### src/rtl/cpu_seq_pkg.sv
// Shared definitions for the accumulator CPU instruction sequencer.
//   state_e       : sequencer states; encodings 6-7 are illegal and recover to StErr.
//   StateW        : width of the state encoding exported on state_o.
//   WdogWDefault  : default watchdog counter width (wait limit is 2**WDOG_W cycles).
package cpu_seq_pkg;

  localparam int unsigned StateW       = 3;
  localparam int unsigned WdogWDefault = 8;

  typedef enum logic [StateW-1:0] {
    StIdle    = 3'd0,
    StFetch   = 3'd1,
    StExec    = 3'd2,
    StWaitIn  = 3'd3,
    StWaitOut = 3'd4,
    StErr     = 3'd5
  } state_e;

endpackage

### src/rtl/cpu_seq_wait_timer.sv
// Watchdog counter for the sequencer's I/O wait states.
//   clk_i   : clock, rising edge
//   rst_ni  : asynchronous active-low reset
//   clr_i   : synchronous clear (has priority over en_i)
//   en_i    : count one wait cycle
//   limit_o : counter has reached 2**WDOG_W-1
module cpu_seq_wait_timer #(
  parameter int unsigned WDOG_W = 8
) (
  input  logic clk_i,
  input  logic rst_ni,
  input  logic clr_i,
  input  logic en_i,
  output logic limit_o
);

  logic [WDOG_W-1:0] cnt_q, cnt_d;

  always_comb begin
    cnt_d = cnt_q;
    if (clr_i) begin
      cnt_d = '0;
    end else if (en_i) begin
      cnt_d = cnt_q + 1'b1;
    end
  end

  always_ff @(posedge clk_i or negedge rst_ni) begin
    if (!rst_ni) begin
      cnt_q <= '0;
    end else begin
      cnt_q <= cnt_d;
    end
  end

  assign limit_o = &cnt_q;

endmodule

### src/rtl/cpu_seq.sv
// Multi-cycle FETCH/EXEC sequencer for the accumulator CPU. Turns decoded control strobes
// into register write enables, stalls on INP/OUT handshakes and traps to a sticky error
// state when a wait exceeds the watchdog limit.
//   clk_i, rst_ni            : clock, asynchronous active-low reset
//   run_i, step_i            : free-run level / single-instruction pulse (honoured in IDLE)
//   ctrl_{inp,out,mw,alu,imm}_i : decoded strobes of the current IR (valid in EXEC)
//   in_valid_i, out_ready_i  : external handshake partners
//   ir_we_o, pc_en_o, acc_we_o, mem_we_o, inp_we_o, out_we_o : datapath write enables
//   in_ready_o, out_valid_o  : handshake outputs (state-only)
//   busy_o, wdog_err_o, state_o : status (state-only)
module cpu_seq
  import cpu_seq_pkg::*;
#(
  parameter int unsigned WDOG_W = WdogWDefault
) (
  input  logic              clk_i,
  input  logic              rst_ni,
  input  logic              run_i,
  input  logic              step_i,
  input  logic              ctrl_inp_i,
  input  logic              ctrl_out_i,
  input  logic              ctrl_mw_i,
  input  logic              ctrl_alu_i,
  input  logic              ctrl_imm_i,
  input  logic              in_valid_i,
  input  logic              out_ready_i,
  output logic              ir_we_o,
  output logic              pc_en_o,
  output logic              acc_we_o,
  output logic              mem_we_o,
  output logic              inp_we_o,
  output logic              out_we_o,
  output logic              in_ready_o,
  output logic              out_valid_o,
  output logic              busy_o,
  output logic              wdog_err_o,
  output logic [StateW-1:0] state_o
);

  state_e state_q, state_d;
  state_e done_state;
  logic   in_hs, out_hs, waiting, wdog_limit;

  assign in_hs      = (state_q == StWaitIn) && in_valid_i;
  assign out_hs     = (state_q == StWaitOut) && out_ready_i;
  assign waiting    = (state_q == StWaitIn) || (state_q == StWaitOut);
  // An instruction that completes while run_i has dropped parks the machine in IDLE.
  assign done_state = run_i ? StFetch : StIdle;

  // Cleared throughout EXEC so every wait starts from zero; counts only stalled wait cycles.
  cpu_seq_wait_timer #(
    .WDOG_W(WDOG_W)
  ) u_wait_timer (
    .clk_i  (clk_i),
    .rst_ni (rst_ni),
    .clr_i  (state_q == StExec),
    .en_i   (waiting && !(in_hs || out_hs)),
    .limit_o(wdog_limit)
  );

  // State register.
  always_ff @(posedge clk_i or negedge rst_ni) begin
    if (!rst_ni) begin
      state_q <= StIdle;
    end else begin
      state_q <= state_d;
    end
  end

  // Next-state logic.
  always_comb begin
    state_d = state_q;
    case (state_q)
      StIdle: begin
        if (run_i || step_i) state_d = StFetch;
      end
      StFetch: state_d = StExec;
      StExec: begin
        if (ctrl_inp_i) begin
          state_d = StWaitIn;
        end else if (ctrl_out_i) begin
          state_d = StWaitOut;
        end else begin
          state_d = done_state;
        end
      end
      StWaitIn: begin
        // A handshake on the limit cycle still completes the instruction.
        if (in_valid_i) begin
          state_d = done_state;
        end else if (wdog_limit) begin
          state_d = StErr;
        end
      end
      StWaitOut: begin
        if (out_ready_i) begin
          state_d = done_state;
        end else if (wdog_limit) begin
          state_d = StErr;
        end
      end
      StErr:   state_d = StErr;
      default: state_d = StErr;
    endcase
  end

  // Output decode.
  always_comb begin
    ir_we_o  = 1'b0;
    pc_en_o  = 1'b0;
    acc_we_o = 1'b0;
    mem_we_o = 1'b0;
    inp_we_o = 1'b0;
    out_we_o = 1'b0;
    case (state_q)
      StFetch: ir_we_o = 1'b1;
      StExec: begin
        if (ctrl_inp_i) begin
          // Nothing commits until the input beat arrives.
        end else if (ctrl_out_i) begin
          out_we_o = 1'b1;
        end else begin
          pc_en_o  = 1'b1;
          acc_we_o = ctrl_alu_i || ctrl_imm_i;
          mem_we_o = ctrl_mw_i;
        end
      end
      StWaitIn: begin
        inp_we_o = in_valid_i;
        acc_we_o = in_valid_i;
        pc_en_o  = in_valid_i;
      end
      StWaitOut: pc_en_o = out_ready_i;
      default: ;
    endcase
  end

  assign in_ready_o  = (state_q == StWaitIn);
  assign out_valid_o = (state_q == StWaitOut);
  assign busy_o      = (state_q == StFetch) || (state_q == StExec) ||
                       (state_q == StWaitIn) || (state_q == StWaitOut);
  assign wdog_err_o  = (state_q == StErr);
  assign state_o     = state_q;

endmodule
### config.mk
export PLATFORM = ihp-sg13g2
export DESIGN_NAME = cpu_seq
export DESIGN_NICKNAME = d
export VERILOG_FILES = /design/src/rtl/cpu_seq_pkg.sv /design/src/rtl/cpu_seq_wait_timer.sv /design/src/rtl/cpu_seq.sv
export SDC_FILE = /design/constraint.sdc
export NUM_CORES = 1
export LEC_CHECK = 0
export ABC_AREA = 1
export BUFFER_PORTS_ARGS = -buffer_cell sg13g2_buf_2
export CORE_AREA = 20 20 83 86
export CTS_CLUSTER_DIAMETER = 50
export DETAILED_ROUTE_END_ITERATION = 6
export DIE_AREA = 0 0 103 106
export PLACE_DENSITY = 0.53
export SLEW_MARGIN = 20
export SYNTH_ARGS = -nofsm -noshare
export SYNTH_HDL_FRONTEND = slang
export SYNTH_SLANG_ARGS = --single-unit
### constraint.sdc
create_clock -name clk_i -period 0.9 [get_ports clk_i]
set_input_delay 0.09 -clock clk_i [delete_from_list [all_inputs] [get_ports clk_i]]
set_output_delay 0.09 -clock clk_i [all_outputs]
set_load 0.05 [all_outputs]
Word-level counts from Yosys, hierarchy flattened
Cells that the tools add are included.
{"block": "totals", "ff_bits": 11, "latchBits": 0, "ram_bits": 0, "mem_bits_ro": 0, "inputBits": 11, "output_inout_bits": 13, "elab_cells": 47, "mem_count": 0}
{"block": "op_classes", "add_sub_neg": 1, "n_mul": 0, "n_div": 0, "magnitude_cmp": 0, "n_eq_ne": 6, "shifts": 0, "mux": 24, "bitwise": 0, "n_reduce_logical": 14}
{"operator": "two-way mux 3 bit", "n": 6}
{"operator": "two-way mux 8 bit", "n": 2}
{"operator": "one-hot mux 3 bit (5 select lines)", "n": 1}
{"operator": "two-way mux 1 bit", "n": 13}
{"operator": "adder 8 x 1 -> 8 bit (second input constant)", "n": 1}
{"operator": "AND reduction 8 bit", "n": 1}
{"operator": "logical OR 1 bit", "n": 7}
{"operator": "== test 3 x 2 -> 1 bit (second input constant)", "n": 2}
{"operator": "== test 3 bit (second input constant)", "n": 2}
{"operator": "== test 3 x 1 -> 1 bit (second input constant)", "n": 1}
{"operator": "logical AND 1 bit", "n": 3}
{"operator": "zero test 3 bit", "n": 1}
{"operator": "one-hot mux 1 bit (3 select lines)", "n": 1}
{"operator": "inequality test 2 bit (second input constant)", "n": 1}
{"operator": "one-hot mux 1 bit (2 select lines)", "n": 1}
{"operator": "nonzero test 2 bit", "n": 1}
{"operator": "zero test 1 bit", "n": 1}

Logic depth before layout (Yosys ltp)
Gate-level depths: netlist of the first run.
{"block": "depth", "ltp_word": 7, "depth_mapped": 8, "mapped_depth_nobuf": 8}

Cells and area by module
From an unflattened synthesis of the first run, not the netlist that was laid out.
{"block": "unflattened", "hier_cells": 94, "hier_area_um2": 1288.2}
{"mod": "cpu_seq_wait_timer", "instances": 1, "cells_each": 47, "area_each_um2": 745.7, "seq_area_each_um2": 391.9}
{"mod": "cpu_seq", "instances": 1, "cells_each": 47, "area_each_um2": 542.5, "seq_area_each_um2": 147.0}

Least setup slack after synthesis of the first run
OpenSTA, ideal clock, no wires.
{"block": "synth_path", "path_kind": "register to register", "start": "reg state_q[0], in the netlist state_o[0]", "end": "reg state_q[1], in the netlist state_o[1]", "setup_time_ns": 0.131, "t_arrival_ns": 1.176, "t_required_ns": 0.769, "path_slack_ns": -0.407, "path_stages_with_launch": 5, "path_buffers": 0, "synth_period_minus_slack_ns": 1.307, "cell_sequence": "dfrbpq_1 > inv_1 > nor3_1 > nor2_1 > o21ai_1"}
{"block": "synth_via", "elab_chain_len": 2, "elab_cells_between_ends": 7, "classes_between": "eq/ne (5); mux (1); reduce/logical (1)"}
{"item": "start: declaration", "line": "cpu_seq.sv:40", "text": "state_e state_q, state_d;"}
{"item": "start signal: assignment", "line": "cpu_seq.sv:64", "text": "state_q <= StIdle;"}
{"item": "start signal: assignment", "line": "cpu_seq.sv:66", "text": "state_q <= state_d;"}
{"item": "== test 3 bit (tied with other cells)", "line": "cpu_seq.sv:73", "text": "case (state_q)"}
{"item": "one-hot mux 3 bit (5 select lines) / inequality test 2 bit (equally long branches)"}
Parallel ways exist; a longest one is shown, timed or not.
A chain may end at the register's enable or synchronous reset.

Worst setup path after layout of the first run
{"block": "layout_path", "start": "reg state_q[1], in the netlist state_o[1]", "end": "reg u_wait_timer.cnt_q[2]"}
{"block": "layout_via", "elab_chain_len": 6, "elab_cells_between_ends": 11, "classes_between": "eq/ne (3); mux (1); reduce/logical (7)"}
{"item": "== test 3 x 2 -> 1 bit / == test 3 bit (equally long branches)", "line": "cpu_seq.sv:44, cpu_seq.sv:46, cpu_seq.sv:45"}
{"item": "logical AND 1 bit, on equally long branches", "line": "cpu_seq.sv:44, cpu_seq.sv:45"}
{"item": "logical OR 1 bit", "line": "cpu_seq.sv:57", "text": ".en_i (waiting && !(in_hs || out_hs)),"}
{"item": "zero test 1 bit", "line": "cpu_seq.sv:57"}
{"item": "logical AND 1 bit", "line": "cpu_seq.sv:57"}
{"item": "nonzero test 2 bit (no source line)"}
{"item": "end signal: assignment", "line": "cpu_seq_wait_timer.sv:32", "text": "cnt_q <= cnt_d;"}
{"item": "end: declaration", "line": "cpu_seq_wait_timer.sv:17", "text": "logic [WDOG_W-1:0] cnt_q, cnt_d;"}
Parallel ways exist; a longest one is shown, timed or not.

==> results of run 1 <==
[final cells by class]
cell class / count / area share
multi-input combinational: 65 / 0.322
timing repair buffer: 54 / 0.321
sequential: 11 / 0.278
inverter: 20 / 0.0628
clock buffer: 3 / 0.0139
clock inverter: 1 / 0.00277
[path summary, 6_finish.rpt]
check / start / endpoint / slack (ps) / cells after the start
max in group asynchronous: rst_ni / u_wait_timer.cnt_q[2]$_DFFE_PN0P_ / 580 / 2
min in group clk_i: ctrl_inp_i / state_o[2]$_DFFE_PN0P_ / 170 / 4
hold reg to reg: u_wait_timer.cnt_q[3]$_DFFE_PN0P_ / u_wait_timer.cnt_q[3]$_DFFE_PN0P_ / 310 / 2
setup / recovery: state_o[1]$_DFFE_PN0P_ / u_wait_timer.cnt_q[2]$_DFFE_PN0P_ / -120 / 9
setup reg to reg: state_o[1]$_DFFE_PN0P_ / u_wait_timer.cnt_q[2]$_DFFE_PN0P_ / -120 / 9
hold / removal: rst_ni / state_o[1]$_DFFE_PN0P_ / 140 / 1
[cell usage after synthesis, drive strengths merged]
cell	instances
xnor2	1
a22oi	1
nor3	4
o21ai	3
nor2b	6
nand2	21
a21oi	8
nand3	9
nand3b	1
nor2	10
nand2b	1
inv	20
dfrbpq	11
[power breakdown]
part | switching, mW | internal [mW]
sequential | 0.0830 | 0.841
combinational | 0.975 | 0.786
clock | 0.107 | 0.0701
total | 1.16 | 1.70
[sequential cells by signal (all words and copies together), names as in the netlist]
name,cells
state_o,3
u_wait_timer.cnt_q,8
[what timing repair did]
| action | in CTS | in global routing |
|---|---|---|
| endpoints found under the setup margin | 16 | 21 |
| setup buffers | 14 | 5 |
| pin swaps | 7 | 12 |
| resized for setup | 27 | 16 |
[through the flow]
| step | cell area, um^2 | instances | util |
|---|---|---|---|
| final | 1960 | 154 | 0.520 |
| after global routing | 1960 | 154 | 0.520 |
| after CTS | 1840 | 149 | 0.488 |
| after detailed placement | 1570 | 133 | 0.415 |
| after global placement | 1570 | 133 | 0.415 |
| after floorplan | 1250 | 96 | - |
[worst max-delay path, delay by kind of cell (launching register included)]
family	cells	cell delay, ps
AO/OA/AOI/OAI	1	30
flip-flops	1	230
buffers and inverters	3	200
AND/OR/NAND/NOR	5	430
[logic make-up (layout without fill, tap and decap cells)]
logic type,Yosys count,in the layout
AOI/OAI and AO/OA,12,12
xor gates and xnor gates,1,1
buffers and inverters,20,78
DFF,11,11
and+or+nand+nor,52,52
[layer usage]
metal,global-route usage,share of wire
Metal5,0,0
Metal4,0,0.022
Metal3,0.0563,0.37
Metal2,0.110,0.61
==> results.toml, run 1 <==
[run_status]
status = "complete, but fails checks"
failed_checks = "negative setup slack"

[timing]
period_needed_ps = 1020
fin_skew_ps = 7.12
setup_tns_ps = -1570
final-hold-violation-count = 0
setup_viol = 19
layout_setup_ws_ps = -121
drv_fanout = 0
hold_ws_ps = 144
worst_pin_slew_ps = 139
slew_violations = 0
timing.final.crit_share = 1.13
rsz0062_at_grt = "true"
maxSlewHeadroom = 0.944
max_clock_freq_mhz = 979

[global_route]
antenna_found_initial = 0
grt_pass1_wl_mm = 4.73
grt_pass1_vias = 778
gr-usage-all-layers = 0.0396
grt-ovfl-total = 0
grt_max_degree = 9

[layout]
areaGrowthSynthToFinish_pct = 59.8
seq_area_um2 = 546
layout_commonest_cell = "buf_2"
fill_cells = 227
layout.nets = 166
final_cell_mix = "buf_2, buf_1, inv_1, nand2_1, buf_8"
multi_input_area_um2 = 631
n_antenna_cell = 0
drive_above_1_share = 0.429

[yosys]
synth_simple_gate_area_frac = 0.365
synth_xor_area_frac = 0.0118
synth_seq_cells = 11
synth_compound_area_frac = 0.0901
yosysSeqAreaShare = 0.439
syn_area_per_cell_um2 = 12.8
syn_nets = 107
ys_warn_count = 1
synth_comb_area_leader = "simple AND/OR/NAND/NOR gates"
synth.top_cell.area_share = 0.439
synth.largest_area_cell = "dfrbpq_1"
synthMuxAreaShare = 0
syn-cell-area_um2 = 1230
netlist_top_cells_area = "dfrbpq_1, nand2_1, inv_1, nand3_1, a21oi_1"
synthCells = 96
yosysUniqueCellTypes = 18

[critical_path]
critPathLaunchType = "flip-flop"
slowest_stage = "dfrbpq_2"
path_cells = "inv_4 -> nor2_2 -> buf_1 -> nand3_1 -> nand2_2 -> buf_1 -> nand3_1 -> nand2_1 -> a21oi_2"
cp_data_required_time_ps = 950
critPathKind = "reg2reg"
critPathArrivalTime_ps = 1070
cp_max_fo = 5
crit_path_max_incr_delay_ps = 230
critPathCaptureType = "flip-flop"

[floorplan]
start_util = 0.325
rows = 16
taps = 0
dieArea_um2 = 10900
die_y_um = 106
die_w_um = 103
core_area_um2 = 3770
io_pins = 24

[cts]
worstSkewPairLatency_ps = 170
cts_hold_buf = 0
clk_path_buf_depth = 2
clock_sinks = 11
root_buffer = "buf_2"
cts_buffers = 3
cts_tree = "done"
cts.htree.levels = 1
path_clk_slew_ps = 70

[place]
post-place-ws_ps = -20.1
place_congestion = 0.533
port_buffers = 23
hpwlAfterDp_mm = 2.20

[drt]
dr.pass1.iters = 4
wl_metal3_mm = 1.17
wl_metal4_um = 71
wire_per_inst_um = 20.6
metal2Wirelength_mm = 1.94
via_per_inst = 4.99
remaining_drc_errors = 0
routed_wirelength_mm = 3.18
ant_nets = 0
drtIter0Drc = 55
vias = 768

[power_and_ir_drop]
p_per_area_nw_per_um2 = 1460
peakVddDrop_v = 0.0150
finalPower_mw = 2.86
p_leak_nw = 128

[run]
maxCapViolations = 0

[worst_hold_path]
hp-class = "in2async"
Power figures use the tool's default switching activity.
==> run 2, diff against run 1 <==
--- a/config.mk
+++ b/config.mk
@@ -8,10 +8,10 @@
 export ABC_AREA = 1
 export BUFFER_PORTS_ARGS = -buffer_cell sg13g2_buf_2
 export CORE_AREA = 20 20 83 86
-export CTS_CLUSTER_DIAMETER = 50
 export DETAILED_ROUTE_END_ITERATION = 6
 export DIE_AREA = 0 0 103 106
 export PLACE_DENSITY = 0.53
+export SKIP_LAST_GASP = 1
 export SLEW_MARGIN = 20
 export SYNTH_ARGS = -nofsm -noshare
 export SYNTH_HDL_FRONTEND = slang
==> run 2 against run 1 <==
Compared with the run above:
- the flow still finishes with violations (negative setup slack)
- via count fell by 0.13%
- die area is the same
- clock-buffer cell count unchanged
- sequential share of layout area about the same
- worst hold slack gained 1.1 ps
- global-route usage is the same
- clock power about the same
- power down 0.14%
==> results.toml, run 2 (synthesis gave the netlist of run 1 again) <==
[run_status]
status = "complete, but fails checks"
failed_checks = "negative setup slack"

[drt]
via_per_inst = 4.98
wl_metal4_um = 51
drtIter0Drc = 58
dr.pass1.iters = 4
wl_metal3_mm = 1.18
metal2Wirelength_mm = 1.96
routed_wirelength_mm = 3.19
highest_layer = "Metal4"
ant_nets = 0
vias = 767
remaining_drc_errors = 0
wire_per_inst_um = 20.7

[place]
hpwlAfterDp_mm = 2.20
place_area_um2 = 1570
place_congestion = 0.533
port_buffers = 23
post-place-ws_ps = -20.1
dp.cells = 133

[power_and_ir_drop]
power_frac_clock = 0.062
p_seq_frac = 0.323
pwr-share-comb = 0.615
peakVddDrop_v = 0.0151
p_leak_nw = 128
p_per_area_nw_per_um2 = 1460
p_int_mw = 1.70
p_sw_frac = 0.407
p_switching_mw = 1.16

[critical_path]
path_cells = "inv_4 -> nor2_2 -> buf_1 -> nand3_1 -> nand2_2 -> buf_1 -> nand3_1 -> nand2_1 -> a21oi_2"
critPathCaptureType = "flip-flop"
critPathKind = "reg2reg"
critPathLaunchType = "flip-flop"
critPathArrivalTime_ps = 1080
cp_data_required_time_ps = 950
crit_path_max_incr_delay_ps = 230
cp.buffers_inverters = 3
regToRegSetupSlack_ps = -130
cp_max_fo = 5
slowest_stage = "dfrbpq_2"
cp_top_family = "simple AND/OR/NAND/NOR gates"

[timing]
slew_violations = 0
setup_viol = 20
hold_ws_ps = 145
max_clock_freq_mhz = 972
period_needed_ps = 1030
rsz0062_at_grt = "true"
final-hold-violation-count = 0
layout_setup_ws_ps = -129
worst_pin_slew_ps = 139
drv_fanout = 0
timing.final.crit_share = 1.14
fin_skew_ps = 6.99
maxSlewHeadroom = 0.944

[floorplan]
die_w_um = 103
core_area_um2 = 3770
start_util = 0.325
die_y_um = 106
taps = 0
rows = 16
io_pins = 24
dieArea_um2 = 10900

[layout]
largest_reg_flops = 8
areaGrowthSynthToFinish_pct = 59.7
final_cell_mix = "buf_2, buf_1, inv_1"
regMostFlops = "u_wait_timer.cnt_q"
finalInstanceArea_um2 = 1960
drive_above_1_share = 0.422
n_antenna_cell = 0
stdcell_count = 154
layout_commonest_cell = "buf_2"
layout.nets = 166

[global_route]
grt_pass1_vias = 778
grt_max_degree = 9
grt-ovfl-total = 0
grt_pass1_wl_mm = 4.73
antenna_found_initial = 0
gr-usage-all-layers = 0.0396

[cts]
cts_buffers = 3
worstSkewPairLatency_ps = 170
root_buffer = "buf_2"
cts_tree = "done"
clk_path_buf_depth = 2
cts.htree.levels = 1
clock_sinks = 11
path_clk_slew_ps = 70
cts_hold_buf = 0

[worst_hold_path]
hp-class = "in2async"

[run]
maxCapViolations = 0
## run 2: final cells by class
class                   count  area [um^2]
flip-flops and latches     11          546
clock buffers               3         27.2
fillers                   227         1810
repair buffers             54          630
inverters                  20          122
multi-input cells          65          631
clock inverters             1         5.44
## run 2: power groups by stage
| stage | registers, mW | logic [mW] | clock network (mW) |
|---|---|---|---|
| floorplan | 1.04 | 0.680 | 0 |
| global placement | 0.940 | 1.19 | 0 |
| detailed placement | 0.943 | 1.18 | 0 |
| CTS | 0.911 | 1.50 | 0.185 |
| global route | 0.933 | 1.90 | 0.205 |
| finish | 0.925 | 1.76 | 0.176 |
## run 2: timing repair
item / 4_1_cts / 5_1_grt
resized for setup: 26 / 16
setup endpoints to repair: 16 / 21
pin swaps: 6 / 12
setup buffers: 14 / 5
## run 2: metal layers
| metal | up-vias | track usage |
|---|---|---|
| Metal3 | 6 | 0.0563 |
| Metal5 | - | 0 |
| Metal1 | 424 | - |
| Metal2 | 337 | 0.110 |
| Metal4 | 0 | 0 |
## run 2: path summary, 6_finish.rpt
kind                       cells after the start                               from                                 to
max                                            9             state_o[1]$_DFFE_PN0P_  u_wait_timer.cnt_q[2]$_DFFE_PN0P_
min                                            1                             rst_ni             state_o[1]$_DFFE_PN0P_
max reg2reg                                    9             state_o[1]$_DFFE_PN0P_  u_wait_timer.cnt_q[2]$_DFFE_PN0P_
min reg2reg                                    2  u_wait_timer.cnt_q[5]$_DFFE_PN0P_  u_wait_timer.cnt_q[5]$_DFFE_PN0P_
max in group asynchronous                      2                             rst_ni  u_wait_timer.cnt_q[2]$_DFFE_PN0P_
min in group clk_i                             4                         ctrl_inp_i             state_o[2]$_DFFE_PN0P_
## run 2: stage by stage
| stage | total power [mW] | setup TNS (ps) | util |
|---|---|---|---|
| 6_report | 2.86 | -1580 | 0.520 |
| 5_1_grt | 3.03 | -3310 | 0.520 |
| 4_1_cts | 2.60 | -691 | 0.488 |
| 3_5_place_dp | 2.13 | -39.5 | 0.415 |
| 3_3_place_gp | 2.13 | 0 | 0.415 |
| 2_1_floorplan | 1.72 | -929 | - |
==> run 3, diff against run 2 <==
--- a/config.mk
+++ b/config.mk
@@ -5,12 +5,11 @@
 export SDC_FILE = /design/constraint.sdc
 export NUM_CORES = 1
 export LEC_CHECK = 0
-export ABC_AREA = 1
 export BUFFER_PORTS_ARGS = -buffer_cell sg13g2_buf_2
 export CORE_AREA = 20 20 83 86
 export DETAILED_ROUTE_END_ITERATION = 6
 export DIE_AREA = 0 0 103 106
-export PLACE_DENSITY = 0.53
+export PLACE_DENSITY = 0.55
 export SKIP_LAST_GASP = 1
 export SLEW_MARGIN = 20
 export SYNTH_ARGS = -nofsm -noshare
==> run 3 against run 2 <==
Compared with the run above:
- the run still ends with negative setup slack unresolved
- first-iteration DRC count is 16% lower
- power is 3.7% higher
- clock power is essentially flat
- clock-buffer cell count unchanged
- synthesized cell count decreased by 9.4%
- combinational power up 10%
- register-to-register slack worse by 50 ps
- via count rose by 4.4%
- critical path type unchanged
- largest cell class is now buffers
- highest routed layer unchanged
==> results.toml, run 3 <==
[run_status]
status = "complete, but fails checks"
failed_checks = "negative setup slack"

[floorplan]
taps = 0
rows = 16
die_w_um = 103
io_pins = 24
dieArea_um2 = 10900
start_util = 0.339
core_area_um2 = 3770
die_y_um = 106

[cts]
clock_sinks = 11
root_buffer = "buf_2"
worstSkewPairLatency_ps = 170
cts_tree = "done"
cts_buffers = 3
path_clk_slew_ps = 70
clk_path_buf_depth = 2
cts.htree.levels = 1

[drt]
metal2Wirelength_mm = 1.94
ant_nets = 0
routed_wirelength_mm = 3.31
remaining_drc_errors = 0
dr.pass1.iters = 4
wl_metal3_mm = 1.28
via_per_inst = 5.20
wire_per_inst_um = 21.5
drtIter0Drc = 49
wl_metal4_um = 90
vias = 801

[timing]
period_needed_ps = 1080
setup_viol = 20
max_clock_freq_mhz = 926
drv_fanout = 0
layout_setup_ws_ps = -180
fin_skew_ps = 7.88
maxSlewHeadroom = 0.937
rsz0062_at_grt = "true"
timing.final.crit_share = 1.20
slew_violations = 0
final-hold-violation-count = 0
worst_pin_slew_ps = 157
setup_tns_ps = -2060
hold_ws_ps = 138

[power_and_ir_drop]
p_seq_frac = 0.286
p_int_mw = 1.90
p_leak_nw = 115
pwr-share-comb = 0.655
p_sw_frac = 0.358
p_switching_mw = 1.06
peakVddDrop_v = 0.00896
p_per_area_nw_per_um2 = 1360
power_frac_clock = 0.059
finalPower_mw = 2.96

[global_route]
grt_max_degree = 9
grt_pass1_vias = 838
grt-ovfl-total = 0
antenna_found_initial = 0
gr-usage-all-layers = 0.0450
grt_pass1_wl_mm = 5.34

[layout]
finalInstanceArea_um2 = 2190
final_util = 0.579
largest_reg_flops = 8
layout.nets = 166
stdcell_count = 154
areaGrowthSynthToFinish_pct = 70.9
fill_cells = 223
regMostFlops = "u_wait_timer.cnt_q"
n_antenna_cell = 0
drive_above_1_share = 0.383
final_cell_mix = "buf_1, buf_2, buf_8"
layout_commonest_cell = "buf_1"

[yosys]
netlist_top_cells_area = "dfrbpq_1, nor2_1, xnor2_1, inv_1, nor3_1"
yosysUniqueCellTypes = 23
syn-cell-area_um2 = 1280
syn_nets = 98
synth_seq_cells = 11
synth_top_cells_by_count = "nor2_1, dfrbpq_1, inv_1"
synthCells = 87
synth.top_cell.area_share = 0.421
yosysSeqAreaShare = 0.421
synth_most_common_cell = "nor2_1"
synth.largest_area_cell = "dfrbpq_1"
ys_warn_count = 1
synth-main-ff-cell = "dfrbpq_1"
syn_area_per_cell_um2 = 14.7

[critical_path]
critPathArrivalTime_ps = 1120
critPathCaptureType = "flip-flop"
critPathKind = "reg2reg"
cp_data_required_time_ps = 940
cp_max_fo = 4
slowest_stage = "dfrbpq_2"
regToRegSetupSlack_ps = -180
path_cells = "nor2b_2 -> buf_8 -> nand3_1 -> buf_1 -> nand3_1 -> buf_1 -> a221oi_1 -> a21oi_1"
critPathLaunchType = "flip-flop"
crit_path_max_incr_delay_ps = 210

[run]
maxCapViolations = 0

[place]
port_buffers = 23
place_congestion = 0.559
dp.cells = 131
place_area_um2 = 1660
hpwlAfterDp_mm = 2.33
post-place-ws_ps = -49.8

[worst_hold_path]
hp-class = "in2async"
-- run 3: path summary, 6_finish.rpt --
kind                                                   start                                 to  cells after the start
hold reg to reg            u_wait_timer.cnt_q[7]$_DFFE_PN0P_  u_wait_timer.cnt_q[7]$_DFFE_PN0P_                      2
min in group clk_i                                ctrl_inp_i             state_o[1]$_DFFE_PN0P_                      3
setup / recovery                      state_o[1]$_DFFE_PN0P_             state_o[0]$_DFFE_PN0P_                      8
setup reg to reg                      state_o[1]$_DFFE_PN0P_             state_o[0]$_DFFE_PN0P_                      8
hold / removal                                        rst_ni             state_o[0]$_DFFE_PN0P_                      1
max in group asynchronous                             rst_ni  u_wait_timer.cnt_q[6]$_DFFE_PN0P_                      2
-- run 3: power groups by stage --
stage	registers, mW	logic, mW	clock network (mW)
floorplan	0.976	0.687	0
global placement	0.856	1.09	0
detailed placement	0.862	1.11	0
CTS	0.849	1.59	0.185
global route	0.856	2.05	0.208
finish	0.849	1.94	0.175
-- run 3: routing by layer --
layer	vias to the layer above	track usage	share of wire
Metal1	429	-	-
Metal2	349	0.132	0.59
Metal3	23	0.0592	0.39
Metal4	0	0	0.027
Metal5	-	0	0
-- run 3: logic make-up after synthesis --
| logic type | synth area share |
|---|---|
| AOI/OAI and AO/OA | 0.0780 |
| buffers and inverters | 0.0965 |
| xor gates and xnor gates | 0.102 |
| and+or+nand+nor | 0.302 |
| DFF | 0.421 |
-- run 3: layout make-up --
cell class	instances	area, um^2	share of cell area
clock buffer	3	27.2	0.0124
clock inverter	1	5.44	0.00249
inverter	10	68.9	0.0315
multi-input combinational	63	670	0.306
sequential	11	544	0.249
timing repair buffer	66	871	0.398
-- run 3: worst max-delay path, delay by kind of cell, from the launching register on --
| kind | cells | cell delay, ps |
|---|---|---|
| AO/OA/AOI/OAI | 2 | 160 |
| buffers and inverters | 3 | 280 |
| flip-flops | 1 | 210 |
| AND/OR/NAND/NOR | 3 | 310 |
-- run 3: timing repair --
action / CTS / global route
setup endpoints to repair: 18 / 22
hold buffers: 0 / 0
gates resized for setup: 33 / 18
pin swaps: 10 / 8
setup buffers: 15 / 7
